[config.mk]
export PLATFORM = asap7
export DESIGN_NAME = prbs_lfsr
export DESIGN_NICKNAME = d
export VERILOG_FILES = /design/src/rtl/prbs_pkg.sv /design/src/rtl/prbs_lfsr.sv
export SDC_FILE = /design/constraint.sdc
export NUM_CORES = 1
export LEC_CHECK = 0
export ABC_AREA = 1
export BUFFER_PORTS_ARGS = -buffer_cell BUFx4_ASAP7_75t_R
export CAP_MARGIN = 20
export CORE_AREA = 1.5 1.5 5.6 5.8
export CORNER = TC
export CTS_BUF_LIST = BUFx8_ASAP7_75t_R
export DETAILED_ROUTE_END_ITERATION = 16
export DIE_AREA = 0 0 7.1 7.3
export SYNTH_ARGS = -nofsm -noshare
export SYNTH_HDL_FRONTEND = slang
export SYNTH_SLANG_ARGS = --single-unit
[constraint.sdc]
# times in ps, capacitances in fF
create_clock -name clk -period 445 [get_ports clk]
set_input_delay 111.25 -clock clk [delete_from_list [all_inputs] [get_ports clk]]
set_output_delay 111.25 -clock clk [all_outputs]
set_load 10 [all_outputs]
[src/rtl/prbs_pkg.sv]
// Shared PRBS definitions: FSM states, standard tap masks and the feedback
// function used by both checkers and generators.
package prbs_pkg;

  typedef enum logic {HUNT, LOCKED} prbs_state_e;

  localparam logic [6:0]  PRBS7_TAPS  = 7'h60;
  localparam logic [14:0] PRBS15_TAPS = 15'h6000;
  localparam logic [30:0] PRBS31_TAPS = 31'h48000000;

  // Callers zero-extend their register and mask to 64 bits.
  function automatic logic prbs_next(input logic [63:0] lfsr, input logic [63:0] taps);
    return ^(lfsr & taps);
  endfunction

endpackage

[src/rtl/prbs_lfsr.sv]
// Parametrised Fibonacci LFSR with next-bit prediction; shifts in either an
// external bit or its own feedback. Shared by checker and generator.
module prbs_lfsr
  import prbs_pkg::*;
#(
  parameter int unsigned       W    = 7,
  parameter logic [W-1:0]      TAPS = PRBS7_TAPS
) (
  input  logic clk,
  input  logic rst_n,
  input  logic adv,
  input  logic load_ext,
  input  logic ext_bit,
  output logic pred,
  output logic nonzero
);

  logic [W-1:0] lfsr_q;

  always_comb begin
    pred    = prbs_next(64'(lfsr_q), 64'(TAPS));
    nonzero = |lfsr_q;
  end

  always_ff @(posedge clk or negedge rst_n) begin
    if (!rst_n) begin
      lfsr_q <= '0;
    end else if (adv) begin
      lfsr_q <= {lfsr_q[W-2:0], load_ext ? ext_bit : pred};
    end
  end

endmodule

==> results of run 1 <==
final cells by class:
type	instances	area, um2
Fill cell	94	8.996
Tap cell	30	0.8748
Clock inverter	1	0.04374
Inverter	6	0.3645
Sequential cell	7	2.654
Timing Repair Buffer	6	0.6124
Clock buffer	3	0.5249
Multi-Input combinational cell	22	2.027
Tie cell	7	0.3062
per-layer routing:
layer | track usage | wire length (um) | vias to the layer above
M7 | 0 | 0 | -
M3 | 0.04855 | 45 | 19
M2 | 0.04375 | 31 | 193
M5 | 0.01781 | 4 | 0
M6 | 0 | 0 | 0
M1 | - | - | 137
M4 | 0.01460 | 8 | 10
worst max-delay path, stage by stage, from the launching register on:
cell	delay (ps)
DFFASRHQNx1	67
INVx1	24
NAND2x1	16
AND2x2	22
BUFx4	34
Yosys cell counts:
library cell,n,area share
AND2x2,2,0.033
AND3x1,1,0.016
AND4x1,1,0.019
AO21x1,6,0.098
AOI21x1,2,0.044
BUFx12f,1,0.049
DFFASRHQNx1,7,0.50
INVx1,5,0.041
INVx8,1,0.027
NAND2x1,4,0.065
NOR2x1,5,0.082
OAI21x1,1,0.022
TIEHIx1,1,0.0082
per-stage QoR:
| stage | worst slack (ps) | instance area [um2] |
|---|---|---|
| after floorplan | 193.3 | 5.613 |
| after global placement | 171.9 | 6.838 |
| after detailed placement | 172.4 | 6.838 |
| after CTS | 127.2 | 7.407 |
| after global routing | 116.3 | 7.407 |
| final | 127.2 | 7.407 |
final timing paths:
kind	endpoint	slack (ps)	cells past startpoint
max	pred	127	4
min	lfsr_q[4]$_DFFE_PN0P_	64	1
max reg2reg	lfsr_q[0]$_DFFE_PN0P_	296	4
min reg2reg	lfsr_q[4]$_DFFE_PN0P_	64	1
max in group asynchronous	lfsr_q[6]$_DFFE_PN0P_	364	1
min in group asynchronous	lfsr_q[2]$_DFFE_PN0P_	68	1
power by group through the flow:
stage / Combinational, uW / Sequential, uW / Clock [uW]
after floorplan: 13.1 / 21.4 / 0
after global placement: 15.7 / 21.8 / 0
after detailed placement: 15.8 / 21.9 / 0
after CTS: 15.8 / 21.7 / 30.9
after global routing: 16.5 / 21.9 / 32.1
final: 15.7 / 21.6 / 30.9
cells by family after synthesis:
kind of cell,count (synthesis),share of synthesized area
DFF,7,0.4959
AOI/OAI and AO/OA,9,0.1635
other,1,0.008174
and+or+nand+nor,13,0.2153
buffers and inverters,7,0.1172
==> impl_metrics.py, run 1 <==
metrics = {
    "global_routing": {
        "globalRouteOverflowTotal": 0,
        "grt_pass1_vias": 354,
        "grt_usage": 0.02523,
        "grt_max_degree": 9,
        "grt_first_pass_wirelength_um": 149,
    },
    "cells_and_area": {
        "largest_register_ffs": 7,
        "area_delta_synth_final_pct": 38.42,
        "nets": 58,
        "fin_cells": 82,
        "layout-drive-gt1-share": 0.2308,
        "mostFrequentLayoutCells": "7 x DFFASRHQNx1, 7 x TIEHIx1, 6 x INVx1, 6 x AO21x1, 6 x BUFx4",
        "top_register": "lfsr_q",
        "post-route-util": 0.4516,
        "antennaDiodeCount": 0,
        "reg_top3": "lfsr_q x7",
    },
    "yosys": {
        "seq_area_frac_synth": 0.4959,
        "yosysWarnings": 1,
        "synth_cell_types": 13,
        "syn_area_um2": 5.351,
        "syn_inst": 37,
        "ys_seq_elements": 7,
        "syn_area_per_cell_um2": 0.1446,
    },
    "placement": {
        "place_inst": 78,
        "gp_congestion": 0.4733,
        "numPortBuffers": 6,
        "dp_hpwl_um": 71.70,
    },
    "timing": {
        "rsz0062_at_grt": "false",
        "tightest_slew_ps": 47.25,
        "fin_crit_ps": 317.8,
        "slew_headroom": 0.8524,
        "max_clock_freq_ghz": 3.146,
        "fin_setup_tns_ps": 0,
        "finalClockSkew_ps": 0.7086,
        "fin_hold_ws_ps": 64.09,
        "hold_viol": 0,
        "slew_viol_final": 0,
        "min_period_over_period": 0.7142,
        "setup_viol": 0,
    },
    "clock_tree": {
        "cts_setup_buffers": 0,
        "worstSkewPairLatency_ps": 41,
        "cts.repair.resized": 0,
        "path_clk_slew_ps": 10,
        "holdBufCountCts": 0,
        "cts_buffers": 3,
        "numClockSinks": 7,
        "clockBufferDepth": 2,
        "h-tree-depth": 1,
        "cts-root-buf": "BUFx8",
        "cts_tree": "done",
    },
    "drt": {
        "wl_per_cell_um": 1.085,
        "drtPass1Iterations": 2,
        "drt-initial-drc-count": 10,
        "finalWirelength_um": 89,
        "ant_nets": 0,
        "drc": 0,
        "vias": 359,
        "routed_via_density": 4.378,
    },
    "run": {
        "drv_cap": 0,
    },
    "floorplanning": {
        "die_area_um2": 51.83,
        "fp-row-count": 15,
        "pin_count": 7,
        "die_h_um": 7.300,
        "start_util": 0.3262,
        "core_area_um2": 16.40,
        "fp.dieW_um": 7.100,
    },
    "power_and_ir_drop": {
        "p_leak_uw": 0.004571,
        "internal-power_uw": 48.49,
        "sw_frac_of_total": 0.2895,
        "switchingPower_uw": 19.77,
        "power_density_mw_per_mm2": 9217,
        "total_power_uw": 68.26,
        "p_seq_frac": 0.317,
        "p_comb_frac": 0.231,
        "peakVddDrop_v": 0.001700,
        "p_clk_frac": 0.453,
    },
    "setup_path": {
        "startpoint": "lfsr_q[5]$_DFFE_PN0P_",
        "cp_max_fo": 3,
        "critPathArrivalTime_ps": 207,
        "worstPathRequired_ps": 334,
        "cp-end-kind": "primary output",
        "worstSetupPathType": "register to primary output",
        "reg2reg_from": "lfsr_q[5]$_DFFE_PN0P_",
        "cp-start-kind": "register",
    },
    "hold_path": {
        "min_from": "lfsr_q[4]$_DFFE_PN0P_",
        "hold_class": "register to register",
    },
    "outcome": {
        "outcome": "complete, no violations",
    },
}
Note: power is estimated with default switching activity, not from simulation.
==> run 2, diff against run 1 <==
--- a/config.mk
+++ b/config.mk
@@ -5,7 +5,7 @@
 export SDC_FILE = /design/constraint.sdc
 export NUM_CORES = 1
 export LEC_CHECK = 0
-export ABC_AREA = 1
+export ABC_AREA = 0
 export BUFFER_PORTS_ARGS = -buffer_cell BUFx4_ASAP7_75t_R
 export CAP_MARGIN = 20
 export CORE_AREA = 1.5 1.5 5.6 5.8
==> constraint.sdc (replaced) <==
# times in ps, capacitances in fF
create_clock -name clk -period 300 [get_ports clk]
set_input_delay 75 -clock clk [delete_from_list [all_inputs] [get_ports clk]]
set_output_delay 75 -clock clk [all_outputs]
set_load 10 [all_outputs]
==> run 2 against run 1 <==
Against the previous run: cell area up 1.8%; worst setup slack worse by 120 ps; global-route usage fell by 0.099 points; clock power is 49% higher; sequential share of layout area shrank 0.62 points; synthesized cell count fell by 2.7%; wire length down 1.1%.
==> impl_metrics.py, run 2 <==
metrics = {
    "cells_and_area": {
        "antennaDiodeCount": 0,
        "num-fill-cells": 91,
        "layout_commonest_cell": "INVx1",
        "top_register": "lfsr_q",
        "reg_top3": "lfsr_q x7",
        "layout-drive-gt1-share": 0.3774,
        "largest_register_ffs": 7,
        "fin_cells": 83,
        "nets": 59,
        "area_delta_synth_final_pct": 46.45,
        "mostFrequentLayoutCells": "8 x INVx1, 7 x DFFASRHQNx1, 7 x TIEHIx1, 6 x NAND2x1, 6 x OA21x2",
    },
    "drt": {
        "drc": 0,
        "finalWirelength_um": 88,
        "m3WireLength_um": 42,
        "drtPass1Iterations": 2,
        "drt-initial-drc-count": 14,
        "wl_per_cell_um": 1.060,
        "wl_m4_um": 5,
        "vias": 339,
        "wl_m2_um": 33,
        "routed_via_density": 4.084,
        "ant_nets": 0,
    },
    "yosys": {
        "yosysWarnings": 1,
        "ys_seq_elements": 7,
        "synthFlopType": "DFFASRHQNx1",
        "seq_area_frac_synth": 0.5156,
        "synth_area_leaders": "DFFASRHQNx1 52%, OA21x2 12%, NAND2x1 10%, INVx1 5.9%, XOR2x1 3.4%",
        "synth_top_area_share": 0.5156,
        "syn_area_um2": 5.147,
        "netlist_top_cells_count": "7 x DFFASRHQNx1, 7 x INVx1, 6 x NAND2x1, 6 x OA21x2",
        "synthArstFlopShare": 1.000,
        "syn_area_per_cell_um2": 0.1430,
        "syn_inst": 36,
        "synth_top_cell_by_area": "DFFASRHQNx1",
        "synth_cell_types": 14,
    },
    "power_and_ir_drop": {
        "peakVddDrop_v": 0.002843,
        "p_leak_uw": 0.005162,
        "power_density_mw_per_mm2": 14270,
    },
    "setup_path": {
        "cp.depth": 4,
        "worstPathRequired_ps": 225,
        "startpoint": "lfsr_q[4]$_DFFE_PN0P_",
        "reg2regPathDepth": 4,
        "cp-end-kind": "primary output",
        "worstSetupEndpoint": "nonzero",
        "rrSetupSlack_ps": 141,
        "crit_chain": "AND4x2 > AND4x1 > INVx2 > BUFx4f",
        "reg2reg_from": "lfsr_q[5]$_DFFE_PN0P_",
        "worstSetupPathType": "register to primary output",
        "critPathArrivalTime_ps": 213,
        "cp-start-kind": "register",
        "slowest_delay_ps": 64,
        "crit_buf_inv": 2,
        "cp_top_family": "simple AND/OR/NAND/NOR gates",
        "slowest_stage": "DFFASRHQNx1",
        "cp_max_fo": 3,
        "reg2reg_to": "lfsr_q[0]$_DFFE_PN0P_",
    },
    "timing": {
        "setup_viol": 0,
        "setup_slack_ps": 11.56,
        "fin_hold_ws_ps": 31.40,
        "hold_viol": 0,
        "max_clock_freq_ghz": 3.467,
        "tightest_slew_ps": 44.15,
        "slew_headroom": 0.8620,
        "min_period_over_period": 0.9615,
        "fin_crit_ps": 288.4,
        "finalClockSkew_ps": 0.6497,
        "fin_setup_tns_ps": 0,
        "rsz0062_at_grt": "false",
        "slew_viol_final": 0,
    },
    "floorplanning": {
        "die_area_um2": 51.83,
        "start_util": 0.3138,
        "die_h_um": 7.300,
        "core_area_um2": 16.40,
        "pin_count": 7,
        "fp.dieW_um": 7.100,
        "fp-row-count": 15,
    },
    "global_routing": {
        "globalRouteOverflowTotal": 0,
        "grt_first_pass_wirelength_um": 139,
        "grt_usage": 0.02424,
        "grt_max_degree": 15,
        "grt_pass1_vias": 321,
    },
    "clock_tree": {
        "path_clk_slew_ps": 10,
        "clockBufferDepth": 2,
        "cts_buffers": 3,
        "worstSkewPairLatency_ps": 41,
        "cts-root-buf": "BUFx8",
        "holdBufCountCts": 0,
        "h-tree-depth": 1,
        "cts_tree": "done",
        "numClockSinks": 7,
    },
    "placement": {
        "place_inst": 77,
        "gp_congestion": 0.4683,
        "dp_hpwl_um": 69.30,
        "numPortBuffers": 6,
        "dp_slack_ps": 44.22,
    },
    "run": {
        "drv_cap": 0,
    },
    "outcome": {
        "outcome": "complete, no violations",
    },
    "hold_path": {
        "hold_class": "input pin to async pin",
    },
}
[run 2: cell types whose count changed in the layout (fill, tap and decap cells not counted), moves of 2 or more]
cell,delta
AND2x2,-2
AO21x1,-6
AOI21x1,-2
BUFx3,+3
INVx1,+2
NAND2x1,+2
NOR2x1,-4
OA21x2,+6
[run 2: report_power, final]
part / internal [uW] / switching [uW]
clock: 34.3 / 11.9
sequential: 30.8 / 3.95
combinational: 12.5 / 14.1
total: 77.6 / 30.0
[run 2: what timing repair did]
item	CTS	global route
setup endpoints to repair	1	1
cloned	0	0
resized for setup	0	1
setup buffers	1	1
[run 2: cells by family after synthesis]
kind of cell           share of synthesized area
AO/OA/AOI/OAI                             0.1700
flip-flops                                0.5156
XOR/XNOR                                 0.03399
other                                   0.008499
buffers and inverters                     0.1105
AND/OR/NAND/NOR                           0.1615
[run 2: layer usage]
layer | track usage | part of all wire | vias up
M1 | - | - | 134
M2 | 0.04661 | 0.38 | 187
M3 | 0.03972 | 0.48 | 12
M4 | 0.01054 | 0.057 | 6
M5 | 0.02460 | 0.080 | 0
M6 | 0 | 0 | 0
M7 | 0 | 0 | -
[run 2: through the flow]
step | total power (uW) | util | cell area (um2)
global placement | 59.79 | 0.4133 | 6.780
global route | 111.0 | 0.4596 | 7.538
CTS | 107.1 | 0.4533 | 7.436
finish | 107.6 | 0.4596 | 7.538
detailed placement | 60.12 | 0.4133 | 6.780
floorplan | 53.88 | - | 5.409
[run 2: worst min path at each step]
stage,start,to,slack [ps],depth (start not counted)
after detailed placement,lfsr_q[0]$_DFFE_PN0P_,lfsr_q[0]$_DFFE_PN0P_,64,1
after floorplan,rst_n,lfsr_q[0]$_DFFE_PN0P_,54,0
after CTS,rst_n,lfsr_q[4]$_DFFE_PN0P_,31,1
after global placement,lfsr_q[0]$_DFFE_PN0P_,lfsr_q[0]$_DFFE_PN0P_,65,1
final,rst_n,lfsr_q[5]$_DFFE_PN0P_,31,1
after global routing,rst_n,lfsr_q[4]$_DFFE_PN0P_,31,1
[run 2: final cells by class]
type / count / area, um2 / share of cell area
Tie cell: 7 / 0.3062 / 0.04062
Sequential cell: 7 / 2.654 / 0.3520
Inverter: 8 / 0.3645 / 0.04836
Timing Repair Buffer: 9 / 0.8894 / 0.1180
Tap cell: 30 / 0.8748 / 0.1161
Clock buffer: 3 / 0.5249 / 0.06963
Clock inverter: 1 / 0.04374 / 0.005803
Multi-Input combinational cell: 18 / 1.881 / 0.2495
==> run 3, diff against run 2 <==
--- a/config.mk
+++ b/config.mk
@@ -13,6 +13,7 @@
 export CTS_BUF_LIST = BUFx8_ASAP7_75t_R
 export DETAILED_ROUTE_END_ITERATION = 16
 export DIE_AREA = 0 0 7.1 7.3
+export SETUP_SLACK_MARGIN = 20.0
 export SYNTH_ARGS = -nofsm -noshare
 export SYNTH_HDL_FRONTEND = slang
 export SYNTH_SLANG_ARGS = --single-unit
==> run 3 against run 2 <==
Against the previous run: wire length stayed put; cell area increased by 1.7%; register-to-register slack worse by 3 ps; clock skew about the same; global-route usage increased by 0.071 points; first-iteration DRC count down 21%.
==> impl_metrics.py, run 3 (synthesized netlist as in run 2, its figures left out) <==
metrics = {
    "global_routing": {
        "globalRouteOverflowTotal": 0,
        "grt_pass1_vias": 329,
        "grt_first_pass_wirelength_um": 141,
        "grt_usage": 0.02495,
        "grt_max_degree": 15,
    },
    "timing": {
        "slew_viol_final": 0,
        "min_period_over_period": 0.9296,
        "hold_viol": 0,
        "fin_crit_ps": 278.9,
        "slew_headroom": 0.8609,
        "tightest_slew_ps": 44.53,
        "max_clock_freq_ghz": 3.586,
        "fin_setup_tns_ps": 0,
        "rsz0062_at_grt": "true",
        "setup_viol": 0,
        "finalClockSkew_ps": 0.6446,
    },
    "drt": {
        "drt-initial-drc-count": 11,
        "wl_m2_um": 34,
        "drc": 0,
        "m3WireLength_um": 41,
        "vias": 337,
        "routed_via_density": 4.012,
        "finalWirelength_um": 88,
        "ant_nets": 0,
        "wl_per_cell_um": 1.048,
        "wl_m4_um": 5,
        "drtPass1Iterations": 2,
    },
    "clock_tree": {
        "clockBufferDepth": 2,
        "holdBufCountCts": 0,
        "h-tree-depth": 1,
        "path_clk_slew_ps": 10,
        "cts_tree": "done",
        "cts_buffers": 3,
        "cts-root-buf": "BUFx8",
        "numClockSinks": 7,
        "worstSkewPairLatency_ps": 41,
    },
    "cells_and_area": {
        "antennaDiodeCount": 0,
        "nets": 60,
        "post-route-util": 0.4676,
        "layout-drive-gt1-share": 0.3889,
        "reg_top3": "lfsr_q x7",
        "top_register": "lfsr_q",
        "area_delta_synth_final_pct": 49.00,
        "largest_register_ffs": 7,
        "mostFrequentLayoutCells": "8 x INVx1, 7 x DFFASRHQNx1, 7 x TIEHIx1, 6 x NAND2x1, 6 x OA21x2",
        "layout_commonest_cell": "INVx1",
        "num-fill-cells": 88,
        "fin_cells": 84,
    },
    "power_and_ir_drop": {
        "p_leak_uw": 0.005443,
        "peakVddDrop_v": 0.002854,
        "p_seq_frac": 0.317,
        "p_clk_frac": 0.424,
        "p_comb_frac": 0.259,
        "power_density_mw_per_mm2": 14180,
        "sw_frac_of_total": 0.2786,
        "switchingPower_uw": 30.30,
        "internal-power_uw": 78.44,
    },
    "run": {
        "drv_cap": 0,
    },
    "setup_path": {
        "crit_buf_inv": 2,
        "reg2reg_from": "lfsr_q[5]$_DFFE_PN0P_",
        "slowest_delay_ps": 60,
        "startpoint": "lfsr_q[5]$_DFFE_PN0P_",
        "cp_max_fo": 2,
        "crit_chain": "AND4x2 > AND4x1 > INVx2 > BUFx6f",
        "slowest_stage": "DFFASRHQNx1",
        "reg2reg_to": "lfsr_q[0]$_DFFE_PN0P_",
        "cp-end-kind": "primary output",
        "cp-start-kind": "register",
        "reg2regPathDepth": 4,
        "rrSetupSlack_ps": 138,
        "cp_top_family": "simple AND/OR/NAND/NOR gates",
        "critPathArrivalTime_ps": 204,
        "worstPathRequired_ps": 225,
        "worstSetupPathType": "register to primary output",
    },
    "placement": {
        "gp_congestion": 0.4683,
        "numPortBuffers": 6,
        "dp_hpwl_um": 69.30,
        "place_inst": 77,
    },
    "outcome": {
        "outcome": "complete, no violations",
    },
    "floorplanning": {
        "die_area_um2": 51.83,
        "fp.dieW_um": 7.100,
        "start_util": 0.3138,
        "die_h_um": 7.300,
        "fp-row-count": 15,
        "pin_count": 7,
        "core_area_um2": 16.40,
    },
    "hold_path": {
        "hold_class": "input pin to async pin",
    },
}
[run 3: changes by cell type in the layout (fill, tap and decap cells not counted), sizes merged]
cell and change:
BUF +1
[run 3: layer usage]
metal	vias to the layer above	share of wire	track usage
M5	0	0.080	0.02460
M2	183	0.39	0.04802
M4	6	0.057	0.01298
M1	136	-	-
M7	-	0	0
M6	0	0	0
M3	12	0.47	0.03972
[run 3: metrics by stage]
stage          power (uW)  setup WS, ps  hold slack (ps)  cell area (um2)
2_1_floorplan       53.88         58.79            53.84            5.409
3_3_place_gp        59.79         43.40            64.97            6.780
3_5_place_dp        60.12         44.22            63.82            6.780
4_1_cts             109.0         20.22            31.46            7.655
5_1_grt             112.2         15.55            31.18            7.669
6_report            108.7         21.13            31.35            7.669
[run 3: layout make-up]
type	instances	area (um2)	area share
Tie cell	7	0.3062	0.03992
Timing Repair Buffer	10	1.021	0.1331
Clock inverter	1	0.04374	0.005703
Clock buffer	3	0.5249	0.06844
Tap cell	30	0.8748	0.1141
Sequential cell	7	2.654	0.3460
Inverter	8	0.3645	0.04753
Multi-Input combinational cell	18	1.881	0.2452
[run 3: power groups by stage]
stage	registers (uW)	clock network (uW)	logic, uW
final	34.5	46.1	28.1
after floorplan	35.9	0	18.0
after CTS	34.6	46.4	28.0
after global placement	36.0	0	23.7
after detailed placement	36.1	0	24.0
after global routing	34.8	47.9	29.4
[run 3: timing repair]
action / in CTS / in global routing
hold endpoints to repair: 0 / 0
gates cloned: 0 / 0
gates resized for setup: 2 / 1
endpoints found under the setup margin: 1 / 2
pin swaps: 1 / 0
setup buffers: 3 / 0
[run 3: worst max path at each step]
stage	endpoint	slack [ps]	cells after the start
CTS	nonzero	20	4
global placement	nonzero	43	4
floorplan	nonzero	59	3
global route	nonzero	16	4
finish	nonzero	21	4
detailed placement	nonzero	44	4
